File: src/rtl/piso_pkg.sv
// Shared types and constants for the parallel-in serial-out transmitter
// and its matching receiver.
package piso_pkg;

   typedef enum logic [1:0] {IDLE, START, DATA, STOP} state_t;

   localparam logic LINE_IDLE = 1'b1;
   localparam logic START_LVL = 1'b0;
   localparam logic STOP_LVL  = 1'b1;

   // Ceiling log2: the number of bits needed to count 0..v-1.
   function automatic int clog2(input int v);
      int r;
      r = 0;
      for (int i = 0; i < 31; i++) begin
         if ((1 << i) < v) r = i + 1;
      end
      return r;
   endfunction

   // Counter width with a one-bit floor, so that v=1 still gives a real register.
   function automatic int cnt_width(input int v);
      return (clog2(v) < 1) ? 1 : clog2(v);
   endfunction

endpackage

File: src/rtl/piso_bit_timer.sv
// Bit-period divider: counts 0..DIV-1 while enabled and flags the last
// clock of each serial bit with a one-cycle tick.
module bit_timer
   import piso_pkg::*;
#(
   parameter int DIV = 4
) (
   input  logic clk,
   input  logic rst,
   input  logic clr,
   input  logic en,
   output logic tick
);

   localparam int            DW   = cnt_width(DIV);
   localparam logic [DW-1:0] LAST = DW'(DIV - 1);

   logic [DW-1:0] cnt;

   always_ff @(posedge clk) begin
      if (rst || clr) begin
         cnt <= '0;
      end else if (en) begin
         cnt <= (cnt == LAST) ? '0 : cnt + 1'b1;
      end
   end

   assign tick = en && !clr && (cnt == LAST);

endmodule

File: src/rtl/piso_tx.sv
// Frame transmitter: start bit, W data bits LSB first, stop bit, each held
// DIV clocks; BUSY covers the frame and DONE pulses once at its end.
module piso_tx
   import piso_pkg::*;
#(
   parameter int W   = 4,
   parameter int DIV = 4
) (
   input  logic         C,
   input  logic         sR,
   input  logic [W-1:0] D,
   input  logic         L,
   output logic         TX,
   output logic         BUSY,
   output logic         DONE,
   output state_t       dbg_state
);

   // Handshake: L is the request and BUSY=0 is ready; a word is taken on any
   // edge where L=1 and BUSY=0. Requests seen while BUSY=1 are dropped.

   localparam int            BW       = cnt_width(W);
   localparam logic [BW-1:0] LAST_BIT = BW'(W - 1);

   state_t        state;
   logic [W-1:0]  shift;
   logic [W-1:0]  shift_nx;
   logic [BW-1:0] bitcnt;
   logic          tick;

   assign shift_nx  = shift >> 1;
   assign dbg_state = state;

   // The divider is held cleared in IDLE so the start bit begins at count 0.
   bit_timer #(.DIV(DIV)) u_timer (
      .clk  (C),
      .rst  (sR),
      .clr  (state == IDLE),
      .en   (state != IDLE),
      .tick (tick)
   );

   always_ff @(posedge C) begin
      if (sR) begin
         state  <= IDLE;
         TX     <= LINE_IDLE;
         BUSY   <= 1'b0;
         DONE   <= 1'b0;
         bitcnt <= '0;
         shift  <= '0;
      end else begin
         DONE <= 1'b0;
         case (state)
            IDLE: begin
               TX <= LINE_IDLE;
               if (L) begin
                  shift  <= D;
                  bitcnt <= '0;
                  TX     <= START_LVL;
                  BUSY   <= 1'b1;
                  state  <= START;
               end
            end
            START: begin
               if (tick) begin
                  TX    <= shift[0];
                  state <= DATA;
               end
            end
            DATA: begin
               if (tick) begin
                  shift <= shift_nx;
                  if (bitcnt == LAST_BIT) begin
                     TX    <= STOP_LVL;
                     state <= STOP;
                  end else begin
                     TX     <= shift_nx[0];
                     bitcnt <= bitcnt + 1'b1;
                  end
               end
            end
            STOP: begin
               if (tick) begin
                  BUSY  <= 1'b0;
                  DONE  <= 1'b1;
                  state <= IDLE;
               end
            end
            default: state <= IDLE;
         endcase
      end
   end

endmodule

File: config.mk
export PLATFORM = asap7
export DESIGN_NAME = piso_tx
export DESIGN_NICKNAME = d
export VERILOG_FILES = /design/src/rtl/piso_pkg.sv /design/src/rtl/piso_bit_timer.sv /design/src/rtl/piso_tx.sv
export SDC_FILE = /design/constraint.sdc
export NUM_CORES = 1
export LEC_CHECK = 0
export ABC_CLOCK_PERIOD_IN_PS = 760
export BUFFER_PORTS_ARGS = -buffer_cell BUFx2_ASAP7_75t_R
export CAP_MARGIN = 20
export CORE_MARGIN = 2
export CORE_UTILIZATION = 59
export CORNER = WC
export DETAILED_ROUTE_END_ITERATION = 12
export PLACE_DENSITY = 0.83
export REMOVE_ABC_BUFFERS = 1
export SYNTH_ARGS = -nofsm -noshare
export SYNTH_HDL_FRONTEND = slang
export SYNTH_SLANG_ARGS = --single-unit
File: constraint.sdc
# times in ps, capacitances in fF
create_clock -name C -period 760 [get_ports C]
set_input_delay 152 -clock C [delete_from_list [all_inputs] [get_ports C]]
set_output_delay 152 -clock C [all_outputs]
set_load 0.5 [all_outputs]
; ---- Yosys cells after proc, flatten, opt, wreduce, memory -nomap -nowiden
; Index checks and enable logic that the tools add are counted.
[op_classes]
add_sub_neg = 2
mul = 0
div_mod_pow = 0
order_cmp = 0
n_eq_ne = 11
shift = 0
mux = 23
n_bitwise = 1
reduce_logical = 15
[ops]
columns = cell, n
row1 = two-way mux 2 bit, 9
row2 = "inequality test 2 bit, second input constant", 6
row3 = AND reduction 3 bit, 3
row4 = "== test 2 bit, second input constant", 4
row5 = two-way mux 4 bit, 2
row6 = case mux 2 bit (4 select lines), 1
row7 = case mux 4 bit (2 select lines), 1
row8 = two-way mux 1 bit, 7
row9 = nonzero test 2 bit, 3
row10 = AND reduction 5 bit, 1
row11 = "adder 2 x 1 -> 2 bit, second input constant", 2
row12 = case mux 2 bit (2 select lines), 1
row13 = AND reduction 4 bit, 1
row14 = case mux 1 bit (3 select lines), 1
row15 = nonzero test 3 bit, 1
row16 = "== test 2 x 1 -> 1 bit, second input constant", 1
row17 = logical AND 1 bit, 2
row18 = zero test 2 bit, 1
row19 = case mux 1 bit (2 select lines), 1
row20 = OR reduction 2 bit, 1
row21 = zero test 1 bit, 1
row22 = logical OR 1 bit, 1
row23 = NOT 1 bit, 1
[totals]
regBits = 13
latch_bits = 0
mem_bits_rw = 0
romBits = 0
out_inout_bits = 5
elab_cells = 59
mem_count = 0

; ---- Longest topological paths before layout
; Gate-level depths: netlist (run 1).
[logic_depth]
word_depth = 6
depth_mapped = 7

; ---- By module
; Synthesis (run 1) repeated with hierarchy kept, for this count alone.
[unflattened]
hier_cells = 81
area_unflattened_um2 = 10.541
[by_module_without_submodules]
columns = mod, instances, cells_each, area_each_um2, seq_area_each_um2
row1 = piso_tx, 1, 69, 9.040, 3.208
row2 = bit_timer, 1, 12, 1.502, 0.583

; ---- Worst setup path before layout (run 1)
; Ideal clock, no wire load.
[synth_timing]
path_kind = in2reg
from = input port L
to = register bitcnt[1]
arrival_time_ps = 317.2
required_time_ps = 733.1
path_slack_ps = 415.9
cell_stages = 6
n_path_buf = 2
path_cell_list = NAND2x1 > AO21x1 > BUFx6f > OAI21x1 > OA211x2 > BUFx6f
[synth_via]
elab_chain_len = 2
[synth_lines]
columns = element, line_no
row1 = start: declaration, piso_tx.sv:12  ; input logic L,
row2 = inequality test 2 bit (no source line), --
row3 = AND reduction 4 bit (no source line), --
row4 = end signal: assignment, piso_tx.sv:78  ; bitcnt <= bitcnt + 1'b1;
row5 = end: declaration, piso_tx.sv:28  ; logic [BW-1:0] bitcnt;
; No other way between the ends.
; A chain may end at the register's enable or synchronous reset.

; ---- Worst setup path after layout (run 1)
[layout_timing]
from = register state[1], in the netlist dbg_state[1]
to = output port dbg_state[1]
[layout_lines]
columns = element, line_no
row1 = start: declaration, piso_tx.sv:25  ; state_t state;
row2 = start signal: assignment, piso_tx.sv:45  ; state <= IDLE;
row3 = start signal: assignment, piso_tx.sv:61  ; state <= START;
row4 = start signal: assignment, piso_tx.sv:67  ; state <= DATA;
row5 = end: declaration, piso_tx.sv:16  ; output state_t dbg_state
; No word-level cell between the ends.

==> out/qor.yml, run 1 <==
detailed_routing:
  routed_wl_um: 161
  drc: 0
  via_count: 644
  dr.pass1.iters: 2
  ant_nets: 0
  wl_per_cell_um: 1.364
  vias_per_cell: 5.458
  dr.first_iter.drc_count: 39
clock_tree:
  ctsHoldBuffers: 0
  post_cts_resized: 0
  htreeDepth: 1
  cts_buffers: 3
  cts_tree: "done"
  ctsLongestPathBuffers: 2
  cts.sinks: 13
  insertion_delay_ps: 61
  clk_pin_slew_worst_paths_ps: 37
  cts_root_buffer: "BUFx2"
  cts_setup_buffers: 0
global_routing:
  grt_overflow: 0
  grt_max_degree: 12
  grt_pass1_vias: 618
  grtUsageTotal: 0.03338
  globalRoute.busiestLayer: "M2"
  grt_pass1_wl_um: 284
  grt_use_m4: 0.01451
  gr-usage-m3: 0.05367
  m2_usage: 0.07267
power:
  power_density_nw_per_um2: 2793
  p_leak_nw: 126.7
  ir_drop_mv: 0.7376
setup_path:
  worstSetupPathType: "reg2out"
  worstSetupEndpointType: "output port"
  cp_data_arrival_time_ps: 324
  cp.required_ps: 608
  start_kind: "flop"
  r2r-end: "TX$_SDFFE_PP1P_"
  r2r_slack_ps: 406
  cp_max_fo: 11
  reg2reg_depth: 4
  reg2reg_from: "dbg_state[1]$_SDFFE_PP0P_"
worst_hold_path:
  whs_path_depth: 3
  hp-class: "in2reg"
  min-delay-start: "sR"
  min_to: "DONE$_SDFF_PP0_"
die:
  rows: 15
  num_io_pins: 12
  die_w_um: 8.215
  initial_core_util: 0.6225
  dieArea_um2: 67.49
  dieHeight_um: 8.215
  core_um2: 16.84
sta:
  tns_ps: 0
  tightest_slew_ps: 141.7
  timing.fmax_mhz: 2103
  setup_viol: 0
  min_period_over_period: 0.6258
  finClkSkew_ps: 5.200
  hold_viol_final: 0
  rsz0062_at_grt: "no"
  maxSlewViolCount: 0
  fin_crit_ps: 475.6
  slew-limit-headroom: 0.5571
logic_synthesis:
  synth_top_area_cell: "DFFHQNx1"
  yosysUniqueCellTypes: 22
  netlist_area_um2: 10.48
  synth_area_leaders: "DFFHQNx1, BUFx6f, OA211x2"
  synth_flop_cell: "DFFHQNx1"
  yosysWarningCount: 1
  synthArstFlopShare: 0
  synthCells: 84
  synth-seq-cells: 13
  syn_area_per_cell_um2: 0.1248
  seq_area_frac_synth: 0.3616
  netlist.area_leader.share: 0.3616
placed_design:
  numPortBuffers: 11
  gp_congestion: 0.4937
  dp.cells: 114
  dp_hpwl_um: 123.6
cells_and_area:
  area_delta_synth_final_pct: 5.563
  antenna_cells: 0
  nNetsFinal: 96
  fin_cells: 118
  fillers: 97
  drive_gt1_frac: 0.3750
status:
  status: "completed"
run:
  cap_violations: 0
how the worst max path moves through the flow:
stage	from	end	depth (start not counted)
6_report	dbg_state[1]$_SDFFE_PP0P_	dbg_state[1]	2
5_1_grt	dbg_state[1]$_SDFFE_PP0P_	dbg_state[1]	2
4_1_cts	dbg_state[1]$_SDFFE_PP0P_	dbg_state[1]	2
3_5_place_dp	dbg_state[1]$_SDFFE_PP0P_	dbg_state[1]	2
3_3_place_gp	dbg_state[1]$_SDFFE_PP0P_	dbg_state[1]	2
2_1_floorplan	L	shift[3]$_SDFFE_PP0P_	4
through the flow:
step            power (W)  worst slack (ps)    util  area, um^2  hold slack [ps]
6_report       0.00003091             284.4  0.6571       11.07            121.4
5_1_grt        0.00003197             271.8  0.6571       11.07            122.0
4_1_cts        0.00003111             283.0  0.6571       11.07            121.6
3_5_place_dp   0.00002244             357.6  0.6398       10.77            124.1
3_3_place_gp   0.00002240             360.0  0.6398       10.77            125.0
2_1_floorplan  0.00002119             418.8       -       9.098            117.7
cell families (layout without fill, tap and decap cells):
logic type,count (synthesis),count (layout),share of synthesized area
AND/OR/NAND/NOR,25,25,0.2142
XOR/XNOR,2,2,0.03060
adder cells (fa/ha/maj),1,1,0.01252
AO/OA/AOI/OAI,18,18,0.1878
buffers and inverters,25,29,0.1933
flip-flops,13,13,0.3616
metal layers:
metal  routed length (um)  vias up
M7                      0        -
M6                      0        0
M5                      8        0
M4                     15        5
M3                     68       26
M2                     68      332
M1                      -      281
critical path: stages, from the launching register on:
cell and delay (ps):
DFFHQNx1 122, INVx1 86, BUFx2 53
state kept, by name, indices dropped and copies added (netlist names):
register     count
bitcnt           2
dbg_state        2
DONE             1
u_timer.cnt      2
shift            4
BUSY             1
TX               1
layout make-up:
cell class	instances	area, um^2	area share
Multi-Input combinational cell	46	4.666	0.4216
Sequential cell	13	3.791	0.3426
Tap cell	30	0.8748	0.07905
Timing Repair Buffer	11	0.8019	0.07246
Inverter	14	0.6415	0.05797
Clock buffer	4	0.2916	0.02635
layout by cell type (no fill, tap or decap), types with 2 or more instances in the layout:
master    instances
BUFx2            15
DFFHQNx1         13
INVx1            13
OA211x2           7
NAND2x1           6
OR3x1             6
AO21x1            5
AND3x1            5
AND2x2            4
OA21x2            2
OAI21x1           2
cells in the mapped netlist (2+ instances only):
| master | count |
|---|---|
| DFFHQNx1 | 13 |
| BUFx6f | 8 |
| AND2x2 | 4 |
| OA211x2 | 7 |
| AO21x1 | 5 |
| NAND2x1 | 6 |
| OAI21x1 | 2 |
| OA21x2 | 2 |
| AND3x1 | 5 |
| INVx1 | 13 |
| BUFx2 | 3 |
| OR3x1 | 6 |
power breakdown:
part	switching (W)	internal [W]
registers	0.000000755	0.0000167
logic	0.00000173	0.00000247
clock network	0.00000494	0.00000415
Note: power is estimated with default switching activity, not from simulation.
==> inputs of run 2 (changes only) <==
--- a/config.mk
+++ b/config.mk
@@ -5,14 +5,15 @@
 export SDC_FILE = /design/constraint.sdc
 export NUM_CORES = 1
 export LEC_CHECK = 0
-export ABC_CLOCK_PERIOD_IN_PS = 760
+export ABC_CLOCK_PERIOD_IN_PS = 420
 export BUFFER_PORTS_ARGS = -buffer_cell BUFx2_ASAP7_75t_R
 export CAP_MARGIN = 20
+export CORE_ASPECT_RATIO = 1.25
 export CORE_MARGIN = 2
-export CORE_UTILIZATION = 59
+export CORE_UTILIZATION = 50
 export CORNER = WC
 export DETAILED_ROUTE_END_ITERATION = 12
-export PLACE_DENSITY = 0.83
+export PLACE_DENSITY = 0.75
 export REMOVE_ABC_BUFFERS = 1
 export SYNTH_ARGS = -nofsm -noshare
 export SYNTH_HDL_FRONTEND = slang
==> constraint.sdc (replaced) <==
# times in ps, capacitances in fF
create_clock -name C -period 420 [get_ports C]
set_input_delay 84 -clock C [delete_from_list [all_inputs] [get_ports C]]
set_output_delay 84 -clock C [all_outputs]
set_load 0.5 [all_outputs]
==> run 2 against run 1 <==
Sequential cell count stayed put. Largest cell class unchanged. Cell count is 5.1% higher. Critical path type unchanged. Clock-buffer cell count stayed put. Critical endpoint unchanged. Die area is 9.4% higher. Via count is 4.3% higher. Highest routed layer unchanged. Worst hold slack worse by 66 ps. Sequential power is 81% higher. Routed wire length is 1.9% higher. Clock skew is 1.2 ps lower. Worst setup slack worse by 240 ps. Largest power group unchanged.
==> out/qor.yml, run 2 (synthesized netlist as in run 1, its figures left out) <==
sta:
  fin_crit_ps: 373.1
  slew-limit-headroom: 0.5838
  tns_ps: 0
  setup_viol: 0
  rsz0062_at_grt: "no"
  hold_viol_final: 0
  min_period_over_period: 0.8883
  tightest_slew_ps: 133.2
  maxSlewViolCount: 0
  finClkSkew_ps: 3.951
  timing.fmax_mhz: 2680
power:
  p_leak_nw: 127.7
  p_total_w: 0.00005599
  ir_drop_mv: 1.669
  power_density_nw_per_um2: 4975
clock_tree:
  cts_root_buffer: "BUFx2"
  ctsLongestPathBuffers: 2
  insertion_delay_ps: 60
  clk_pin_slew_worst_paths_ps: 36
  cts_tree: "done"
  cts.sinks: 13
  ctsHoldBuffers: 0
  cts_buffers: 3
  htreeDepth: 1
detailed_routing:
  dr.first_iter.drc_count: 13
  dr.pass1.iters: 2
  drc: 0
  via_count: 672
  vias_per_cell: 5.419
  routed_wl_um: 164
  wl_per_cell_um: 1.323
  ant_nets: 0
global_routing:
  grtUsageTotal: 0.02931
  grt_overflow: 0
  grt_pass1_wl_um: 274
  grt_pass1_vias: 634
  grt_max_degree: 12
placed_design:
  gp_congestion: 0.5032
  dp_hpwl_um: 128.1
  numPortBuffers: 11
  dp.cells: 120
cells_and_area:
  layout_commonest_cell: "BUFx2"
  largest_reg_flops: 4
  fin_cells: 124
  antenna_cells: 0
  drive_gt1_frac: 0.3864
  final_cell_mix: "BUFx2, DFFHQNx1, INVx1, OA211x2"
  largest-register: "shift"
  fillers: 114
  nNetsFinal: 96
  area_delta_synth_final_pct: 7.372
die:
  core_um2: 19.42
  rows: 18
  die_w_um: 8.095
  dieArea_um2: 73.82
  initial_core_util: 0.5398
  num_io_pins: 12
  dieHeight_um: 9.119
setup_path:
  worstSetupPathType: "reg2out"
  worstSetupEndpointType: "output port"
  crit_chain: "INVx2 > BUFx2"
  cp_data_arrival_time_ps: 289
  start_kind: "flop"
  crit_slowest_cell: "DFFHQNx1"
  cp_max_fo: 11
  cpPeakStageDelay_ps: 125
  cp.required_ps: 336
  path_buf_inv: 2
  critPathTopFamily: "flip-flops"
worst_hold_path:
  hp-class: "in2reg"
status:
  status: "completed"
run:
  cap_violations: 0
run 2: changes by cell type in the layout (fill, tap and decap cells not counted):
| cell | change |
|---|---|
| INVx1 | -1 |
| INVx2 | +1 |
run 2: metrics by stage:
stage          hold WS (ps)  instance area, um^2  setup slack (ps)    util
6_report              55.09                11.26             46.91  0.5796
5_1_grt               55.61                11.26             33.96  0.5796
4_1_cts               55.41                11.24             14.51  0.5788
3_5_place_dp          124.7                10.95             74.28  0.5638
3_3_place_gp          123.6                10.95             76.10  0.5638
2_1_floorplan         94.16                9.098             100.4       -
run 2: power by group:
| part | switching [W] | total [W] | internal, W |
|---|---|---|---|
| logic | 0.00000321 | 0.00000777 | 0.00000447 |
| clock network | 0.00000905 | 0.0000166 | 0.00000751 |
| registers | 0.00000133 | 0.0000317 | 0.0000303 |
| total | 0.0000136 | 0.0000560 | 0.0000423 |
run 2: area by class of cell:
cell class / instances / area (um^2) / area share
clock buffers: 4 / 0.2916 / 0.02591
inverters: 14 / 0.6561 / 0.05829
repair buffers: 11 / 0.8019 / 0.07124
multi-input cells: 46 / 4.666 / 0.4145
flip-flops and latches: 13 / 3.791 / 0.3368
well taps: 36 / 1.050 / 0.09326
run 2: per-layer routing:
layer / track usage / wire length (um) / vias up
M1: - / - / 281
M2: 0.05429 / 60 / 349
M3: 0.05829 / 80 / 34
M4: 0.01636 / 16 / 8
M5: 0.01448 / 7 / 0
M6: 0 / 0 / 0
M7: 0 / 0 / -
run 2: final timing paths:
path / startpoint / endpoint / slack [ps] / depth (start not counted)
hold / removal: sR / DONE$_SDFF_PP0_ / 55 / 3
setup / recovery: dbg_state[1]$_SDFFE_PP0P_ / dbg_state[1] / 47 / 2
hold reg to reg: shift[0]$_SDFFE_PP0P_ / shift[0]$_SDFFE_PP0P_ / 125 / 2
setup reg to reg: dbg_state[1]$_SDFFE_PP0P_ / shift[3]$_SDFFE_PP0P_ / 70 / 4
run 2: worst register-to-register path, stage delays in order (launching register included):
cell and delay [ps]:
DFFHQNx1 124, NAND2x1 56, AO21x1 75, AND2x2 50, OA21x2 31
run 2: timing repair:
item                                    CTS  global route
endpoints found under the setup margin    0             1
gates resized for setup                   0             1
setup buffers                             0             0
